File: config.mk
export PLATFORM = ihp-sg13g2
export DESIGN_NAME = r_adder
export DESIGN_NICKNAME = d
export VERILOG_FILES = /design/src/rtl/r_adder.sv
export SDC_FILE = /design/constraint.sdc
export NUM_CORES = 1
export LEC_CHECK = 0
export BUFFER_PORTS_ARGS = -buffer_cell sg13g2_buf_2
export CAP_MARGIN = 20
export CORE_AREA = 20 20 83 86
export CTS_CLUSTER_SIZE = 6
export DETAILED_ROUTE_END_ITERATION = 8
export DIE_AREA = 0 0 103 106
export SLEW_MARGIN = 20
export SYNTH_ARGS = -nofsm -noshare
export SYNTH_HDL_FRONTEND = slang
export SYNTH_SLANG_ARGS = --single-unit
File: constraint.sdc
create_clock -name clk -period 0.8 [get_ports clk]
set_input_delay 0.04 -clock clk [delete_from_list [all_inputs] [get_ports clk]]
set_output_delay 0.04 -clock clk [all_outputs]
set_load 0.01 [all_outputs]
File: src/rtl/r_adder.sv
// r_adder: registered ripple-carry adder.
//
// Adds two unsigned WIDTH-bit operands through a chain of WIDTH 1-bit
// full-adder cells. The sum, carry-out and a valid flag are registered.
// There is no backpressure.
//
// Valid semantics: on a rising clk edge with in_valid=1, A and B are consumed.
// The result appears on S/Cout (and Ovf) with out_valid=1 after that same edge.
// On an edge with in_valid=0, the result registers hold and out_valid=0.
// out_valid follows in_valid with one cycle of delay on every edge.
//
// Optional feature: define R_ADDER_OVF_EN to add the registered signed-overflow
// output Ovf.
//
// Ports:
//   clk       in   rising-edge clock
//   rst_n     in   asynchronous active-low reset
//   in_valid  in   A/B valid this cycle
//   A, B      in   WIDTH-bit unsigned operands
//   S         out  registered sum, A+B mod 2^WIDTH
//   Cout      out  registered carry-out of the MSB cell
//   Ovf       out  registered signed overflow (only with R_ADDER_OVF_EN)
//   out_valid out  S/Cout/Ovf hold a new result

module r_adder_fa (
  input  logic a,
  input  logic b,
  input  logic ci,
  output logic s,
  output logic co
);
  assign s  = a ^ b ^ ci;
  assign co = (a & b) | (ci & (a ^ b));
endmodule

module r_adder #(
  parameter int WIDTH = 4
) (
  input  logic             clk,
  input  logic             rst_n,
  input  logic             in_valid,
  input  logic [WIDTH-1:0] A,
  input  logic [WIDTH-1:0] B,
  output logic [WIDTH-1:0] S,
  output logic             Cout,
`ifdef R_ADDER_OVF_EN
  output logic             Ovf,
`endif
  output logic             out_valid
);

  // c[i] is the carry into cell i; c[WIDTH] is the carry out of the MSB.
  logic [WIDTH:0]   c;
  logic [WIDTH-1:0] sum;

  assign c[0] = 1'b0;

  for (genvar i = 0; i < WIDTH; i++) begin : g_cell
    r_adder_fa u_fa (
      .a  (A[i]),
      .b  (B[i]),
      .ci (c[i]),
      .s  (sum[i]),
      .co (c[i+1])
    );
  end

  // The result registers load only when in_valid is high. Operand values,
  // including X, on an idle cycle never reach the registers.
  always_ff @(posedge clk or negedge rst_n) begin
    if (!rst_n) begin
      S         <= '0;
      Cout      <= 1'b0;
      out_valid <= 1'b0;
    end else begin
      out_valid <= in_valid;
      if (in_valid) begin
        S    <= sum;
        Cout <= c[WIDTH];
      end
    end
  end

`ifdef R_ADDER_OVF_EN
  // Signed overflow means the carry into the sign cell differs from the carry
  // out of it. For WIDTH=1 this compares c[1] with c[0].
  always_ff @(posedge clk or negedge rst_n) begin
    if (!rst_n) begin
      Ovf <= 1'b0;
    end else if (in_valid) begin
      Ovf <= c[WIDTH] ^ c[WIDTH-1];
    end
  end
`endif

endmodule

-- Word-level counts from Yosys, hierarchy flattened
Cells that the tools add are included.
W data, S select, Z words.
- input port bits: 11
- word-level logic and storage cells: 20
- register bits: 6
- bitwise gates (word level): 17
- operators by type and width (operator ; number):
    $and A1 B1 Y1 ; 7
    $xor A1 B1 Y1 ; 7
    $or A1 B1 Y1 ; 3

-- Longest topological paths before layout
- depth in word-level cells: 7
- depth in mapped cells: 5
- depth with buffers taken out: 4

-- Modules after synthesis
From an unflattened synthesis, not the netlist that was laid out.
- cell total of the unflattened synthesis: 32
- area total of the unflattened synthesis: 602.4 sq um
- by module, submodules not included (module ; times used ; sequential area each (sq um) ; cells each ; area each (sq um)):
    r_adder ; 1 ; 293.9 ; 12 ; 391.9
    r_adder_fa ; 4 ; 0.0 ; 5 ; 52.6

-- Worst setup path before layout
Ideal clock, no wire load.
- path kind: input-to-reg
- start point: input B[0]
- end point: register S[3]
- setup slack: 0.215 ns
- stages on the path: 4
- setup time: 0.125 ns
- arrival time: 0.460 ns
- cell sequence: a22oi_1 o21ai_1 a21o_1 nand3_1
- word-level cells in the longest chain between the ends: 6
- RTL lines (what ; RTL line ; RTL):
    start, declared ; 43 ; input logic [WIDTH-1:0] B,
    $and A1 B1 Y1 (2 in a row) ; 33 ; assign co = (a & b) | (ci & (a ^ b));
    $or A1 B1 Y1 ; 33 ;
    $and A1 B1 Y1 ; 33 ;
    $or A1 B1 Y1 ; 33 ;
    $xor A1 B1 Y1 ; 32 ; assign s = a ^ b ^ ci;
    end signal, assigned ; 78 ; S <= sum;
    end, declared ; 44 ; output logic [WIDTH-1:0] S,
Every way passes these cells.
A chain may end at the register's enable or synchronous reset.

-- Worst setup path after layout
- start point: input A[0]
- end point: register Cout
- word-level cells in the longest chain between the ends: 7
- RTL lines (what ; RTL line ; RTL):
    start, declared ; 42 ; input logic [WIDTH-1:0] A,
    $and A1 B1 Y1 (2 in a row) ; 33 ;
    $or A1 B1 Y1 ; 33 ;
    $and A1 B1 Y1 ; 33 ;
    $or A1 B1 Y1 ; 33 ;
    $and A1 B1 Y1 ; 33 ;
    $or A1 B1 Y1 ; 33 ;
    end signal, assigned ; 79 ; Cout <= c[WIDTH];
    end, declared ; 45 ; output logic Cout,
Every way passes these cells.

==> reports/results.ini <==
[layout]
stdcell_area_um2=778
num_antenna_cells=0
final_cells=55
drive_gt1_frac=0.345
area.growth.synth_to_final_pct=28.1
nNetsFinal=68
fin_util=0.206
layout_commonest_cell=buf_2
final_cell_mix=buf_2 (19), dfrbpq_1 (6), nand2_1 (5)

[die]
die_w_um=103
taps=0
row_count=16
fp.dieArea_mm2=0.0109
die_h_um=106
core_mm2=0.00377
pin_count=17
initial_core_util=0.161

[clock_tree]
cts_root_buffer=buf_2
clk_latency_ns=0.14
cts_tree=done
cts_made_buffers=3
postCtsSetupRepairBufs=0
htreeDepth=1
clockBufferDepth=2
ctsHoldBuffers=0
ctsResizeCount=0
clk_pin_slew_ns=0.04
cts_sinks=6

[sta]
period_share=0.752
relSlewSlack=0.923
layout_setup_ws_ns=0.198
finalMaxSlewViolations=0
worst_slew_pin_slew_ns=0.194
drv_fanout=0
whs_ns=0.121
hold_violations=0
fin_crit_ns=0.602
finalSetupViolations=0
tns_ns=0
clock.fmax_mhz=1660
skew_ns=0
rsz0062_at_grt=no

[synth]
synth_cell_types=15
synthCells=36
synth_area_per_cell_um2=16.9
yosysWarnings=1
yosysTopAreaCellShare=0.484
syn_nets=47
synth_seq_cells=6
syn_area_um2=608
ys_seq_area_frac=0.484
yosys.area.top_type=dfrbpq_1
yosys-top-cells-area=dfrbpq_1 (48%), xnor2_1 (9.6%), mux2_1 (6.0%), nand2_1 (6.0%), nand4_1 (5.4%)

[outcome]
outcome=completed

[placement]
dp_worst_setup_slack_ns=0.0639
portBuffers=16
post-place-cells=52
dp_hpwl_um=1180
gp_congestion=0.494
placed_area_um2=751

[global_route]
grt_usage=0.0193
grt.overflow.total=0
grt_pass1_wl_um=2200
grtUsagemetal3=0.0369
grt-busiest-layer=Metal2
antenna_found_initial=0
grt_pass1_vias=346
grt_max_degree=7
globalRoutemetal4Util=0
gr-usage-metal2=0.0405

[detailed_routing]
vias=293
wl_um=1360
via_per_inst=5.33
final_antenna_net_count=0
wl_per_cell_um=24.8
drtIter0Drc=25
drt_pass1_iterations=3
drc=0

[worst_setup_path]
cp.arrival_ns=0.62
r2r-end=Cout
critical_path.cell_chain=buf_2, a22oi_1, o21ai_1, nand4_1, nand4_1
cp_max_fo=4
cp-end-kind=flip-flop
crit_required_ns=0.82
start_kind=input port
reg2reg_slack_ns=0.38
critical_path.max_stage_delay_ns=0.19
worstReg2RegStart=Cout
critPathSlowestCell=o21ai_1
critPathMostFrequentCell=nand4_1
path_buf_inv=1
crit_path_start=A[0]
critPathTopFamily=compound AO/OA/AOI/OAI gates
critical_path_class=in2reg
rr_worst_depth=2

[worst_hold_path]
hold_class=in2async

[power]
power.density_mw_per_mm2=948
peakVddDrop_mv=3.88
power_mw=0.738
p_leak_nw=189

[flow_run]
cap_violations=0

==> worst max-delay path by stage <==
| stage | endpoint | slack [ns] | cells past startpoint |
|---|---|---|---|
| finish | Cout | 0.20 | 5 |
| global route | Cout | 0.14 | 5 |
| CTS | Cout | 0.21 | 5 |
| detailed placement | Cout | 0.06 | 5 |
| global placement | S[3] | 0.10 | 5 |
| floorplan | S[3] | 0.21 | 4 |
==> area by class of cell <==
cell class | count | area (um^2)
Fill cell | 279 | 3000
Multi-Input combinational cell | 28 | 299
Sequential cell | 6 | 294
Timing Repair Buffer | 17 | 152
Clock buffer | 3 | 27.2
Inverter | 1 | 5.44
==> state kept, by name, summed over array words and instances, names as in the netlist <==
| name | count |
|---|---|
| S | 4 |
| out_valid | 1 |
| Cout | 1 |
==> worst register-to-register path: stages (launching register included) <==
cell,delay (ns)
dfrbpq_1,0.18
nand2_1,0.04
nand4_1,0.07
==> cell usage after synthesis, drive strengths merged <==
| cell type | count |
|---|---|
| a21o | 1 |
| a21oi | 1 |
| a22oi | 1 |
| buf | 1 |
| dfrbpq | 6 |
| inv | 1 |
| mux2 | 2 |
| nand2 | 5 |
| nand3 | 3 |
| nand4 | 3 |
| nor2 | 4 |
| o21ai | 1 |
| or2 | 1 |
| xnor2 | 4 |
| xor2 | 2 |
==> logic make-up after synthesis <==
family | after synthesis | share of synthesized area
xor gates and xnor gates | 6 | 0.143
AOI/OAI and AO/OA | 4 | 0.0686
and+or+nand+nor | 16 | 0.221
DFF | 6 | 0.484
muxes | 2 | 0.0597
buffers and inverters | 2 | 0.0239
==> report_power, final <==
group,switching (mW),internal (mW)
Combinational,0.0657,0.0709
Clock,0.0596,0.0734
Sequential,0.0136,0.454
Total,0.139,0.599
==> per-layer routing <==
layer	wire, um	vias up
Metal1	-	166
Metal3	689	0
Metal2	672	127
Metal5	0	-
Metal4	0	0
No activity file was read; power rests on OpenSTA's default activity.
